**config.mk**
```make
export PLATFORM = ihp-sg13g2
export DESIGN_NAME = mem_port_arbiter
export DESIGN_NICKNAME = d
export VERILOG_FILES = /design/src/rtl/mem_arb_pkg.sv /design/src/rtl/mem_arb_streak_cnt.sv /design/src/rtl/mem_port_arbiter.sv
export SDC_FILE = /design/constraint.sdc
export NUM_CORES = 1
export LEC_CHECK = 0
export BUFFER_PORTS_ARGS = -buffer_cell sg13g2_buf_2
export CAP_MARGIN = 20
export CORE_ASPECT_RATIO = 1.2
export CORE_MARGIN = 25
export CORE_UTILIZATION = 24
export DETAILED_ROUTE_END_ITERATION = 10
export GPL_TIMING_DRIVEN = 0
export PLACE_DENSITY = 0.53
export SETUP_SLACK_MARGIN = 0.1
export SLEW_MARGIN = 0
export SYNTH_ARGS = -nofsm -noshare
export SYNTH_HDL_FRONTEND = slang
export SYNTH_SLANG_ARGS = --single-unit
```
**constraint.sdc**
```tcl
create_clock -name clk_i -period 1.7 [get_ports clk_i]
set_clock_uncertainty 0.15 [all_clocks]
set_input_delay 0.17 -clock clk_i [delete_from_list [all_inputs] [get_ports clk_i]]
set_output_delay 0.17 -clock clk_i [all_outputs]
set_load 0.01 [all_outputs]
```
**src/rtl/mem_arb_pkg.sv**
```systemverilog
// -----------------------------------------------------------------------------
// mem_arb_pkg
// Shared definitions for the instruction/data memory port arbiter:
//   - arb_state_e : sequencing FSM states (IDLE / BUSY / RESP)
//   - arb_owner_e : which requester owns the in-flight transaction
//   - default widths and streak limit used by mem_port_arbiter
// -----------------------------------------------------------------------------
package mem_arb_pkg;

    localparam int DEF_ADDR_W       = 32;
    localparam int DEF_DATA_W       = 32;
    localparam int DEF_MAX_D_STREAK = 4;

    typedef enum logic [1:0] {
        IDLE = 2'b00,
        BUSY = 2'b01,
        RESP = 2'b10
    } arb_state_e;

    typedef enum logic {
        OWN_I = 1'b0,
        OWN_D = 1'b1
    } arb_owner_e;

endpackage : mem_arb_pkg

```
**src/rtl/mem_arb_streak_cnt.sv**
```systemverilog
// -----------------------------------------------------------------------------
// mem_arb_streak_cnt
// Saturating counter of consecutive D grants taken while I was waiting.
// Clear has priority over increment; the count never exceeds MAX_COUNT.
// Ports:
//   i_clk      clock, rising edge
//   i_rst_n    asynchronous active-low reset
//   i_inc      count one more D grant
//   i_clr      return the count to zero
//   o_count    current count
//   o_at_limit count has reached MAX_COUNT
// -----------------------------------------------------------------------------
module mem_arb_streak_cnt
    import mem_arb_pkg::*;
#(
    parameter int MAX_COUNT = DEF_MAX_D_STREAK
) (
    input  logic                             i_clk,
    input  logic                             i_rst_n,
    input  logic                             i_inc,
    input  logic                             i_clr,
    output logic [$clog2(MAX_COUNT+1)-1:0]   o_count,
    output logic                             o_at_limit
);

    localparam int                 CNT_W = $clog2(MAX_COUNT + 1);
    localparam logic [CNT_W-1:0]   LIMIT = CNT_W'(MAX_COUNT);

    logic [CNT_W-1:0] r_count;

    // Streak count register: clear wins, increment saturates at LIMIT
    always_ff @(posedge i_clk or negedge i_rst_n) begin
        if (!i_rst_n) begin
            r_count <= {CNT_W{1'b0}};
        end else if (i_clr) begin
            r_count <= {CNT_W{1'b0}};
        end else if (i_inc && (r_count < LIMIT)) begin
            r_count <= r_count + CNT_W'(1);
        end else begin
            r_count <= r_count;
        end
    end

    assign o_count    = r_count;
    assign o_at_limit = (r_count >= LIMIT);

endmodule : mem_arb_streak_cnt

```
**src/rtl/mem_port_arbiter.sv**
```systemverilog
// -----------------------------------------------------------------------------
// mem_port_arbiter
// Shares one variable-latency single-port memory between instruction fetch (I)
// and the MEM-stage data port (D). A request is granted only in IDLE, captured,
// driven to memory in BUSY until mem_ack_i, and completed with a one-cycle
// ready pulse in RESP. D wins by default; after MAX_D_STREAK consecutive D
// grants taken while I was waiting, I is granted.
// Ports:
//   clk_i, rst_i                 clock / asynchronous active-low reset
//   i_req_i, i_addr_i            fetch request (held until i_ready_o)
//   i_rdata_o, i_ready_o         fetched word and its completion pulse
//   d_req_i, d_we_i, d_addr_i,
//   d_wdata_i                    data request (held until d_ready_o)
//   d_rdata_o, d_ready_o         load data and its completion pulse
//   mem_req_o, mem_we_o,
//   mem_addr_o, mem_wdata_o      memory request side, held until mem_ack_i
//   mem_rdata_i, mem_ack_i       memory completion side
//   stall_o                      pipeline stall (only combinational output)
// -----------------------------------------------------------------------------
module mem_port_arbiter
    import mem_arb_pkg::*;
#(
    parameter int ADDR_W       = DEF_ADDR_W,
    parameter int DATA_W       = DEF_DATA_W,
    parameter int MAX_D_STREAK = DEF_MAX_D_STREAK
) (
    input  logic              clk_i,
    input  logic              rst_i,
    input  logic              i_req_i,
    input  logic [ADDR_W-1:0] i_addr_i,
    output logic [DATA_W-1:0] i_rdata_o,
    output logic              i_ready_o,
    input  logic              d_req_i,
    input  logic              d_we_i,
    input  logic [ADDR_W-1:0] d_addr_i,
    input  logic [DATA_W-1:0] d_wdata_i,
    output logic [DATA_W-1:0] d_rdata_o,
    output logic              d_ready_o,
    output logic              mem_req_o,
    output logic              mem_we_o,
    output logic [ADDR_W-1:0] mem_addr_o,
    output logic [DATA_W-1:0] mem_wdata_o,
    input  logic [DATA_W-1:0] mem_rdata_i,
    input  logic              mem_ack_i,
    output logic              stall_o
);

    localparam int STREAK_W = $clog2(MAX_D_STREAK + 1);

    arb_state_e           r_state;
    arb_state_e           w_state_nxt;
    arb_owner_e           r_owner;
    logic [ADDR_W-1:0]    r_addr;
    logic [DATA_W-1:0]    r_wdata;
    logic                 r_mem_req;
    logic                 r_mem_we;
    logic                 r_i_ready;
    logic                 r_d_ready;
    logic [DATA_W-1:0]    r_i_rdata;
    logic [DATA_W-1:0]    r_d_rdata;

    logic                 w_grant_d;
    logic                 w_grant_i;
    logic                 w_streak_inc;
    logic                 w_streak_clr;
    logic                 w_at_limit;
    logic [STREAK_W-1:0]  w_streak;

    logic                 w_load;
    logic                 w_mem_req_nxt;
    logic                 w_mem_we_nxt;
    logic                 w_i_ready_nxt;
    logic                 w_d_ready_nxt;
    logic                 w_i_cap;
    logic                 w_d_cap;

    // Grant decision, meaningful only while IDLE: D unless I has waited too long
    always_comb begin
        w_grant_d = 1'b0;
        w_grant_i = 1'b0;
        if (r_state == IDLE) begin
            w_grant_d = d_req_i & (~i_req_i | ~w_at_limit);
            w_grant_i = i_req_i & ~w_grant_d;
        end else begin
            w_grant_d = 1'b0;
            w_grant_i = 1'b0;
        end
    end

    // Streak bookkeeping: count D grants that made I wait, clear once I is not waiting
    assign w_streak_inc = w_grant_d & i_req_i;
    assign w_streak_clr = (r_state == IDLE) & (w_grant_i | ~i_req_i);

    mem_arb_streak_cnt #(
        .MAX_COUNT (MAX_D_STREAK)
    ) u_streak_cnt (
        .i_clk      (clk_i),
        .i_rst_n    (rst_i),
        .i_inc      (w_streak_inc),
        .i_clr      (w_streak_clr),
        .o_count    (w_streak),
        .o_at_limit (w_at_limit)
    );

    // FSM state register
    always_ff @(posedge clk_i or negedge rst_i) begin
        if (!rst_i) begin
            r_state <= IDLE;
        end else begin
            r_state <= w_state_nxt;
        end
    end

    // FSM next-state logic
    always_comb begin
        w_state_nxt = r_state;
        case (r_state)
            IDLE: begin
                if (w_grant_d || w_grant_i) begin
                    w_state_nxt = BUSY;
                end else begin
                    w_state_nxt = IDLE;
                end
            end
            BUSY: begin
                if (mem_ack_i) begin
                    w_state_nxt = RESP;
                end else begin
                    w_state_nxt = BUSY;
                end
            end
            RESP:    w_state_nxt = IDLE;
            default: w_state_nxt = IDLE;
        endcase
    end

    // FSM output logic: next values of the registered outputs and capture strobes
    always_comb begin
        w_load        = 1'b0;
        w_mem_req_nxt = 1'b0;
        w_mem_we_nxt  = 1'b0;
        w_i_ready_nxt = 1'b0;
        w_d_ready_nxt = 1'b0;
        w_i_cap       = 1'b0;
        w_d_cap       = 1'b0;
        case (r_state)
            IDLE: begin
                if (w_grant_d || w_grant_i) begin
                    w_load        = 1'b1;
                    w_mem_req_nxt = 1'b1;
                    w_mem_we_nxt  = w_grant_d & d_we_i;
                end else begin
                    w_load        = 1'b0;
                    w_mem_req_nxt = 1'b0;
                end
            end
            BUSY: begin
                if (mem_ack_i) begin
                    w_i_ready_nxt = (r_owner == OWN_I);
                    w_d_ready_nxt = (r_owner == OWN_D);
                    w_i_cap       = (r_owner == OWN_I);
                    // stores leave the D read-data register untouched
                    w_d_cap       = (r_owner == OWN_D) & ~r_mem_we;
                end else begin
                    w_mem_req_nxt = 1'b1;
                    w_mem_we_nxt  = r_mem_we;
                end
            end
            RESP: begin
                w_mem_req_nxt = 1'b0;
            end
            default: begin
                w_mem_req_nxt = 1'b0;
            end
        endcase
    end

    // Request capture: owner, address and write data frozen for the whole BUSY phase
    always_ff @(posedge clk_i or negedge rst_i) begin
        if (!rst_i) begin
            r_owner <= OWN_I;
            r_addr  <= {ADDR_W{1'b0}};
            r_wdata <= {DATA_W{1'b0}};
        end else if (w_load) begin
            r_owner <= w_grant_d ? OWN_D : OWN_I;
            r_addr  <= w_grant_d ? d_addr_i : i_addr_i;
            r_wdata <= w_grant_d ? d_wdata_i : {DATA_W{1'b0}};
        end else begin
            r_owner <= r_owner;
            r_addr  <= r_addr;
            r_wdata <= r_wdata;
        end
    end

    // Registered handshake outputs toward memory and requesters
    always_ff @(posedge clk_i or negedge rst_i) begin
        if (!rst_i) begin
            r_mem_req <= 1'b0;
            r_mem_we  <= 1'b0;
            r_i_ready <= 1'b0;
            r_d_ready <= 1'b0;
        end else begin
            r_mem_req <= w_mem_req_nxt;
            r_mem_we  <= w_mem_we_nxt;
            r_i_ready <= w_i_ready_nxt;
            r_d_ready <= w_d_ready_nxt;
        end
    end

    // Read-data holding registers, each updated only by its own port's completion
    always_ff @(posedge clk_i or negedge rst_i) begin
        if (!rst_i) begin
            r_i_rdata <= {DATA_W{1'b0}};
            r_d_rdata <= {DATA_W{1'b0}};
        end else begin
            r_i_rdata <= w_i_cap ? mem_rdata_i : r_i_rdata;
            r_d_rdata <= w_d_cap ? mem_rdata_i : r_d_rdata;
        end
    end

    assign mem_req_o   = r_mem_req;
    assign mem_we_o    = r_mem_we;
    assign mem_addr_o  = r_addr;
    assign mem_wdata_o = r_wdata;
    assign i_ready_o   = r_i_ready;
    assign d_ready_o   = r_d_ready;
    assign i_rdata_o   = r_i_rdata;
    assign d_rdata_o   = r_d_rdata;

    assign stall_o = (i_req_i & ~r_i_ready) | (d_req_i & ~r_d_ready);

endmodule : mem_port_arbiter

```
==> run_results.csv, run 1 <==
group,metric,value,unit
die,rows,61,
synth,synth.cell_area,11100,sq um
worst_setup_path,worstSetupEndpoint,"d_rdata_o[16]",
synth,ys_seq_area_frac,0.607,
power,power,15000,uW
final_layout,final_nets,1197,
sta,finalSetupViolCount,0,
worst_setup_path,critPathMaxFanout,8,
synth,syn_area_per_cell,20.3,sq um
worst_hold_path,min_path_type,"in2reg",
synth,ys.warnings.count,1,
synth,synth_top_area_share,0.607,
global_route,grt_pass1_vias,6577,
synth,synth.area.top_cells,"dfrbpq_1 61%, mux2_1 10%, o21ai_1 5.6%, a221oi_1 4.2%, inv_1 3.4%",
sta,finalHoldViolCount,0,
synth,synth_nets,680,
worst_setup_path,r2r-start,"r_state[0]",
final_layout,final_cells,1070,
die,fp.dieW,246,um
clocking,clock_latency,0.36,ns
sta,whs,0.00428,ns
place,gp_congestion,0.582,
global_route,antenna_found_initial,0,
place,place_hpwl,29000,um
clocking,clockBufferDepth,3,
die,well_tap_count,0,
worst_setup_path,cp.arrival,1.58,ns
synth,ys_ff_latch,137,
synth,syn_inst,546,
global_route,gr-usage-all-layers,0.0698,
drt,drcViolationCount,0,
die,dieArea,70200,sq um
worst_setup_path,worst_path_most_repeated_cell,"buf_8",
worst_setup_path,cp_slowest_stage_delay,0.37,ns
worst_setup_path,cp_slowest_cell,"dlygate4sd3_1",
sta,slew_headroom,0.898,
clocking,clk_pin_slew,0.03,ns
die,start_util,0.246,
drt,drt_iter0_markers,463,
drt,via_per_inst,5.80,
sta,clock.fmax,0.672,GHz
power,peakVddDrop,0.0156,V
final_layout,nFillCells,2755,
global_route,grt_pass1_wl,53600,um
drt,wl_per_cell,35.2,um
worst_setup_path,cp_cell_sequence,"dlygate4sd3_1 > buf_2 > nand3b_1 > nor3_2 > buf_8 > buf_8 > buf_1 > mux2_1",
worst_setup_path,path_delay_family,"buffers and inverters",
run,drv_cap,0,
final_layout,num_antenna_cells,0,
drt,totalWireLength,37600,um
status,outcome,"finished, violations left",
die,io_pins,267,
die,die_y,285,um
worst_setup_path,path_class,"in2reg",
final_layout,fin_area,17700,sq um
synth,synth.distinct_cells,25,
sta,timing.final.crit_share,0.875,
sta,rsz0062_at_grt,"no",
power,power.density,846,nW/um^2
status,violations,"fanout limit",
final_layout,drive_gt1_frac,0.317,
sta,drv_fanout,1,
final_layout,final_common_cell,"buf_2",
clocking,clockRootBuffer,"buf_8",
clocking,cts.sinks,137,
worst_setup_path,cp.required,1.80,ns
drt,vias,6209,
place,placed_cells,880,
worst_setup_path,path_depth,8,
drt,drtAntennaViolNets,0,
clocking,cts_buffers,49,
synth,synth_top_area_cell,"dfrbpq_1",
power,p_leak,1.87,uW
global_route,grt_start_max_net_pins,17,
place,place_area,14000,sq um
final_layout,final_cell_mix,"278 x buf_2, 137 x dfrbpq_1, 130 x dlygate4sd3_1, 102 x buf_1, 79 x inv_1",
final_layout,areaGrowthSynthToFinish,59.9,%
clocking,cts_tree,"built",
clocking,htreeDepth,5,
worst_setup_path,start_kind,"input port",
worst_setup_path,reg2reg_depth,7,
worst_setup_path,critPathLaunch,"mem_ack_i",
final_layout,fin_util,0.393,
worst_setup_path,worstSetupEndpointType,"flop",
die,core,45000,sq um
worst_setup_path,r2r-end,"d_rdata_o[16]",
place,io_buffers,264,
drt,drt_pass1_iterations,5,
sta,drv_slew,0,
sta,worst_pin_slew,0.256,ns
global_route,grt-ovfl-total,0,
worst_setup_path,reg2reg_slack,0.22,ns
worst_setup_path,cp_num_buf_inv,5,
sta,period_needed,1.49,ns
## layer usage
metal	wire length, um	GRT usage	up-vias	share of wire
Metal1	-	-	3090	-
Metal3	17100	0.112	172	0.46
Metal2	19100	0.171	2947	0.51
Metal5	0	0	-	0
Metal4	1360	0.00172	0	0.036
## cell usage after synthesis, drive strengths merged
master and number:
a21o 2, a21oi 2, a221oi 32, a22oi 32, and2 34, buf 52, dfrbpq 137, inv 70
mux2 64, nand2 3, nand2b 2, nand3 2, nand3b 2, nand4 34, nor2 3, nor2b 1
nor3 4, o21ai 68, or2 2
## report_power, final
part	switching [uW]	internal, uW	total (uW)
Combinational	2000	2040	4040
Clock	1220	2800	4030
Sequential	474	6430	6900
## logic make-up (layout without fill, tap and decap cells)
family	Yosys count	after routing	share of synthesized area
compound gates	136	136	0.133
buf+inv	122	646	0.0774
mux	64	64	0.105
simple gates	87	87	0.0774
flops	137	137	0.607
## sequential cells by signal, summed over array words and instances (netlist names)
name,cells
d_rdata_o,32
i_rdata_o,32
mem_addr_o,32
mem_wdata_o,32
u_streak_cnt.o_count,3
r_state,2
d_ready_o,1
i_ready_o,1
mem_we_o,1
r_owner,1
## worst reg2reg max path: cells and delay by family (launching register included)
family                 cells  stage delay [ns]
buffers and inverters      4             0.48
muxes                      1             0.22
and+or+nand+nor            2             0.31
DFF                        1             0.19
## how the worst min path moves through the flow
stage | start | to | slack, ns | cells past startpoint
detailed placement | mem_addr_o[30] | mem_addr_o[30] | 0.14 | 2
global route | d_addr_i[28] | mem_addr_o[28] | 0.001 | 4
floorplan | mem_ack_i | r_state[0] | 0.10 | 1
global placement | mem_addr_o[17] | mem_addr_o[17] | 0.13 | 2
CTS | d_addr_i[28] | mem_addr_o[28] | 0.003 | 4
finish | d_addr_i[28] | mem_addr_o[28] | 0.004 | 4
## cell type report
| class | count | area, sq um | share of cell area |
|---|---|---|---|
| flip-flops and latches | 137 | 6710 | 0.379 |
| inverters | 70 | 381 | 0.0215 |
| clock buffers | 49 | 1500 | 0.0850 |
| clock inverters | 9 | 49.0 | 0.00277 |
| multi-input cells | 287 | 3490 | 0.198 |
| plain buffers | 52 | 475 | 0.0269 |
| repair buffers | 466 | 5070 | 0.287 |
## through the flow
stage	setup WS, ns	setup TNS [ns]
2_1_floorplan	0.434	0
3_3_place_gp	-0.681	-85.79
3_5_place_dp	-0.0507	-0.890
4_1_cts	0.106	0
5_1_grt	0.105	0
6_report	0.212	0
## timing repair
action,in CTS,in global routing
endpoints found under the hold margin,135,0
setup endpoints to repair,25,30
pin swaps,1,0
hold buffers,130,0
gates resized for setup,1,7
setup buffers,2,0
Power figures use the tool's default switching activity.
==> inputs of run 2 (changes only) <==
--- a/config.mk
+++ b/config.mk
@@ -7,12 +7,11 @@
 export LEC_CHECK = 0
 export BUFFER_PORTS_ARGS = -buffer_cell sg13g2_buf_2
 export CAP_MARGIN = 20
-export CORE_ASPECT_RATIO = 1.2
 export CORE_MARGIN = 25
-export CORE_UTILIZATION = 24
+export CORE_UTILIZATION = 35
 export DETAILED_ROUTE_END_ITERATION = 10
 export GPL_TIMING_DRIVEN = 0
-export PLACE_DENSITY = 0.53
+export PLACE_DENSITY = 0.69
 export SETUP_SLACK_MARGIN = 0.1
 export SLEW_MARGIN = 0
 export SYNTH_ARGS = -nofsm -noshare
==> run 2 against run 1 <==
The run still ends with fanout limit unresolved. First-iteration DRC count shrank 12%. Fmax shrank 2.6%. Design area is essentially flat. Critical endpoint is now d_rdata_o[11]. Largest power group unchanged.
==> run_results.csv, run 2 (same netlist as run 1, synthesis figures left out) <==
group,metric,value,unit
worst_setup_path,r2r-end,"d_rdata_o[11]",
place,dpl_worst_slack,-0.0717,ns
global_route,grt_pass1_vias,6588,
worst_setup_path,critPathLaunch,"mem_ack_i",
sta,fin_ws,0.172,ns
power,peakVddDrop,0.00906,V
drt,wl_per_cell,34.6,um
place,place_hpwl,26700,um
die,start_util,0.359,
worst_setup_path,worst_path_most_repeated_cell,"buf_8",
worst_setup_path,r2r-start,"r_state[0]",
place,io_buffers,264,
drt,wl_metal3,17000,um
final_layout,final_cell_mix,"275 x buf_2, 137 x dfrbpq_1, 131 x dlygate4sd3_1, 104 x buf_1, 79 x inv_1",
status,violations,"fanout limit",
sta,slew_headroom,0.897,
drt,totalWireLength,37000,um
drt,metal2_length,18800,um
final_layout,final_cells,1070,
clocking,cts_buffers,49,
place,placed_cells,878,
drt,metal4_length,1250,um
die,fp.dieW,228,um
global_route,grt-ovfl-total,0,
sta,finalHoldViolCount,0,
final_layout,drive_gt1_frac,0.314,
clocking,clockRootBuffer,"buf_8",
die,io_pins,267,
final_layout,areaGrowthSynthToFinish,59.9,%
sta,clock.fmax,0.654,GHz
final_layout,final_common_cell,"buf_2",
worst_setup_path,cp.required,1.80,ns
die,dieArea,51900,sq um
global_route,grt_start_max_net_pins,17,
worst_setup_path,critPathMaxFanout,8,
worst_setup_path,cp_cell_sequence,"dlygate4sd3_1 > buf_2 > nand3b_1 > nor3_2 > buf_8 > buf_8 > buf_1 > mux2_1",
worst_setup_path,cp.arrival,1.63,ns
worst_setup_path,reg2reg_depth,7,
global_route,gr-usage-all-layers,0.0929,
die,die_y,228,um
die,rows,46,
sta,timing.final.crit_share,0.899,
sta,whs,0.0146,ns
global_route,grt_pass1_wl,53100,um
drt,drt_pass1_iterations,4,
power,power.density,846,nW/um^2
worst_setup_path,path_class,"in2reg",
clocking,cts.sinks,137,
place,gp_congestion,0.611,
sta,finalSetupViolCount,0,
status,outcome,"finished, violations left",
drt,vias,6238,
final_layout,final_nets,1197,
worst_setup_path,cp_slowest_stage_delay,0.36,ns
worst_hold_path,min_path_type,"in2reg",
die,core,30800,sq um
clocking,cts_tree,"built",
clocking,clk_pin_slew,0.03,ns
final_layout,num_antenna_cells,0,
worst_setup_path,worstSetupEndpointType,"flop",
sta,drv_fanout,1,
worst_setup_path,cp_slowest_cell,"dlygate4sd3_1",
final_layout,nFillCells,1540,
run,drv_cap,0,
sta,worst_pin_slew,0.258,ns
clocking,clockBufferDepth,3,
sta,drv_slew,0,
clocking,clock_latency,0.36,ns
drt,drt_iter0_markers,409,
power,p_leak,0.999,uW
sta,rsz0062_at_grt,"no",
sta,period_needed,1.53,ns
worst_setup_path,worstSetupEndpoint,"d_rdata_o[11]",
drt,drcViolationCount,0,
drt,drtAntennaViolNets,0,
die,well_tap_count,0,
drt,via_per_inst,5.83,
clocking,htreeDepth,5,
worst_setup_path,start_kind,"input port",
global_route,antenna_found_initial,0,
worst_setup_path,reg2reg_slack,0.18,ns
-- run 2: cell types whose count changed in the layout (fill, tap and decap cells not counted), sizes merged --
cell and delta:
buf -1, dlygate4sd3 +1
-- run 2: cell type report --
cell class | count | area, sq um | area share
Buffer | 52 | 475 | 0.0269
Timing Repair Buffer | 466 | 5070 | 0.287
Multi-Input combinational cell | 287 | 3490 | 0.198
Clock buffer | 49 | 1500 | 0.0850
Inverter | 70 | 381 | 0.0215
Clock inverter | 9 | 49.0 | 0.00277
Sequential cell | 137 | 6710 | 0.379
-- run 2: how the worst min path moves through the flow --
stage / endpoint / from / slack (ns) / cells past startpoint
floorplan: r_state[0] / mem_ack_i / 0.10 / 1
CTS: mem_addr_o[3] / d_addr_i[3] / 0.01 / 4
global route: mem_addr_o[3] / d_addr_i[3] / 0.01 / 4
detailed placement: mem_addr_o[25] / mem_addr_o[25] / 0.14 / 2
finish: mem_addr_o[3] / d_addr_i[3] / 0.01 / 4
global placement: mem_addr_o[28] / mem_addr_o[28] / 0.13 / 2
-- run 2: metal layers --
metal | vias to the layer above | track usage | share of wire
Metal4 | 0 | 0.00314 | 0.034
Metal3 | 186 | 0.150 | 0.46
Metal2 | 2950 | 0.227 | 0.51
Metal1 | 3102 | - | -
Metal5 | - | 0 | 0
-- run 2: what timing repair did --
action | 4_1_cts | 5_1_grt
pin swaps | 1 | 0
hold buffers | 131 | 0
setup buffers | 2 | 0
endpoints found under the hold margin | 135 | 0
resized for setup | 0 | 5
endpoints found under the setup margin | 24 | 16
-- run 2: power by group --
part	switching, uW	internal, uW
combinational	1980	2030
clock	1200	2800
sequential	523	6430
total	3710	11300
-- run 2: worst max-delay path, delay by kind of cell --
family,cells,cell delay (ns)
mux,1,0.23
buf+inv,5,0.87
simple gates,2,0.35
-- run 2: stage by stage --
stage	utilization	cell area, sq um	setup TNS (ns)	power [uW]
after detailed placement	0.453	14000	-0.573	10700
final	0.574	17700	0	15000
after global placement	0.437	13500	-71.72	10500
after global routing	0.574	17700	0	15600
after floorplan	-	11100	0	8670
after CTS	0.574	17700	0	15000
==> inputs of run 3 (changes only) <==
--- a/config.mk
+++ b/config.mk
@@ -16,4 +16,5 @@
 export SLEW_MARGIN = 0
 export SYNTH_ARGS = -nofsm -noshare
 export SYNTH_HDL_FRONTEND = slang
+export SYNTH_HIERARCHICAL = 1
 export SYNTH_SLANG_ARGS = --single-unit
==> run 3 against run 2 <==
Combinational power about the same. Clock power about the same. Largest power group unchanged. Via count increased by 0.93%. Cell count unchanged. Largest cell class unchanged. Sequential cell count unchanged. Utilization decreased by 0.059 points. Worst setup slack improved by 0.0028 ns. The run still ends with fanout limit unresolved. Count of clock-buffer cells in the layout unchanged.
==> run_results.csv, run 3 <==
group,metric,value,unit
status,outcome,"finished, violations left",
clocking,cts.sinks,137,
worst_setup_path,cp_cell_sequence,"dlygate4sd3_1 > buf_2 > nand3b_1 > buf_4 > nor2_1 > buf_2 > buf_4 > buf_1 > mux2_1",
global_route,grt_start_max_net_pins,17,
drt,metal4_length,1290,um
place,gp_congestion,0.611,
clocking,clock_latency,0.36,ns
run,drv_cap,0,
die,die_y,228,um
drt,via_per_inst,5.88,
worst_hold_path,min_path_type,"in2async",
sta,slew_headroom,0.891,
global_route,antenna_found_initial,0,
sta,worst_pin_slew,0.272,ns
clocking,clk_pin_slew,0.03,ns
synth,synth_nets,680,
sta,finalHoldViolCount,0,
final_layout,nFillCells,1546,
die,start_util,0.358,
worst_setup_path,cp_slowest_cell,"dlygate4sd3_1",
worst_setup_path,cp_slowest_stage_delay,0.36,ns
global_route,gr-usage-all-layers,0.0924,
worst_setup_path,start_kind,"input port",
clocking,htreeDepth,5,
final_layout,fin_util,0.574,
die,well_tap_count,0,
synth,syn_inst,546,
drt,wl_per_cell,34.1,um
place,placed_cells,880,
place,place_hpwl,26000,um
worst_setup_path,cp.arrival,1.62,ns
drt,metal2_length,17900,um
clocking,clockBufferDepth,3,
worst_setup_path,cp.required,1.80,ns
die,core,30800,sq um
worst_setup_path,reg2reg_depth,7,
die,io_pins,267,
synth,ys.warnings.count,4,
sta,clock.fmax,0.656,GHz
clocking,cts_tree,"built",
power,power.density,844,nW/um^2
synth,syn_area_per_cell,20.2,sq um
drt,drt_iter0_markers,409,
drt,drtAntennaViolNets,0,
sta,timing.final.crit_share,0.897,
final_layout,areaGrowthSynthToFinish,60.1,%
die,rows,46,
status,violations,"fanout limit",
worst_setup_path,worstSetupEndpointType,"flop",
final_layout,final_nets,1197,
power,power,14900,uW
place,io_buffers,265,
drt,totalWireLength,36500,um
final_layout,drive_gt1_frac,0.313,
global_route,grt_pass1_wl,52800,um
worst_setup_path,reg2reg_slack,0.18,ns
global_route,grt-ovfl-total,0,
drt,drt_pass1_iterations,5,
sta,period_needed,1.53,ns
worst_setup_path,path_class,"in2reg",
clocking,cts_buffers,49,
power,peakVddDrop,0.0147,V
sta,finalSetupViolCount,0,
final_layout,final_common_cell,"buf_2",
final_layout,num_antenna_cells,0,
drt,vias,6296,
sta,timing.setup.tns,0,ns
worst_setup_path,r2r-end,"i_rdata_o[6]",
drt,wl_metal3,17400,um
drt,drcViolationCount,0,
sta,rsz0062_at_grt,"no",
sta,drv_fanout,1,
worst_setup_path,critPathMaxFanout,8,
synth,synth.cell_area,11000,sq um
sta,drv_slew,0,
final_layout,final_cell_mix,"273 x buf_2, 137 x dfrbpq_1, 130 x dlygate4sd3_1, 105 x buf_1, 80 x inv_1",
drt,highest_layer,"Metal4",
worst_setup_path,r2r-start,"r_state[0]",
power,p_leak,0.994,uW
clocking,clockRootBuffer,"buf_8",
die,fp.dieW,228,um
final_layout,final_cells,1070,
die,dieArea,51800,sq um
global_route,grt_pass1_vias,6787,
run 3: metrics by stage:
stage                     setup WS [ns]  area, sq um  hold WS, ns
after floorplan                   0.467        11000        0.101
after global placement           -0.560        13400        0.126
after detailed placement        0.00542        13900        0.129
after CTS                         0.123        17600      0.00256
after global routing             0.0991        17700       0.0591
final                             0.175        17700       0.0555
run 3: metal layers:
| metal | global-route usage | vias up |
|---|---|---|
| Metal1 | - | 3101 |
| Metal2 | 0.216 | 2975 |
| Metal3 | 0.157 | 220 |
| Metal4 | 0.00289 | 0 |
| Metal5 | 0 | - |
run 3: report_power, final:
group / internal [uW] / total (uW) / switching, uW
clock: 2800 / 4000 / 1200
sequential: 6420 / 6920 / 502
combinational: 2020 / 4000 / 1980
total: 11200 / 14900 / 3680
run 3: critical path, delay by kind of cell:
family | cells | cell delay [ns]
muxes | 1 | 0.23
buffers and inverters | 6 | 1.07
and+or+nand+nor | 2 | 0.16
run 3: worst max-delay path by stage:
stage               depth (start not counted)                 endpoint  slack [ns]        from
floorplan                                   4            d_rdata_o[10]        0.47  r_state[0]
global placement                            1           mem_addr_o[23]       -0.56       rst_i
detailed placement                          5            d_rdata_o[27]       0.005  r_state[0]
CTS                                         9  u_streak_cnt/o_count[0]        0.12  r_state[0]
global route                                7             i_rdata_o[6]         0.1  r_state[0]
finish                                      9             i_rdata_o[6]        0.17   mem_ack_i
run 3: final cells by class:
| type | count | area (sq um) | share of cell area |
|---|---|---|---|
| repair buffers | 466 | 5080 | 0.287 |
| multi-input cells | 287 | 3490 | 0.198 |
| clock inverters | 9 | 49.0 | 0.00277 |
| flip-flops and latches | 137 | 6710 | 0.380 |
| clock buffers | 49 | 1500 | 0.0851 |
| plain buffers | 51 | 448 | 0.0254 |
| inverters | 71 | 386 | 0.0219 |
run 3: timing repair:
action                                 CTS  global route
setup buffers                            1             1
gates resized for setup                  2             4
endpoints found under the hold margin  132             1
pin swaps                                1             1
setup endpoints to repair               27            74
hold buffers                           129             1
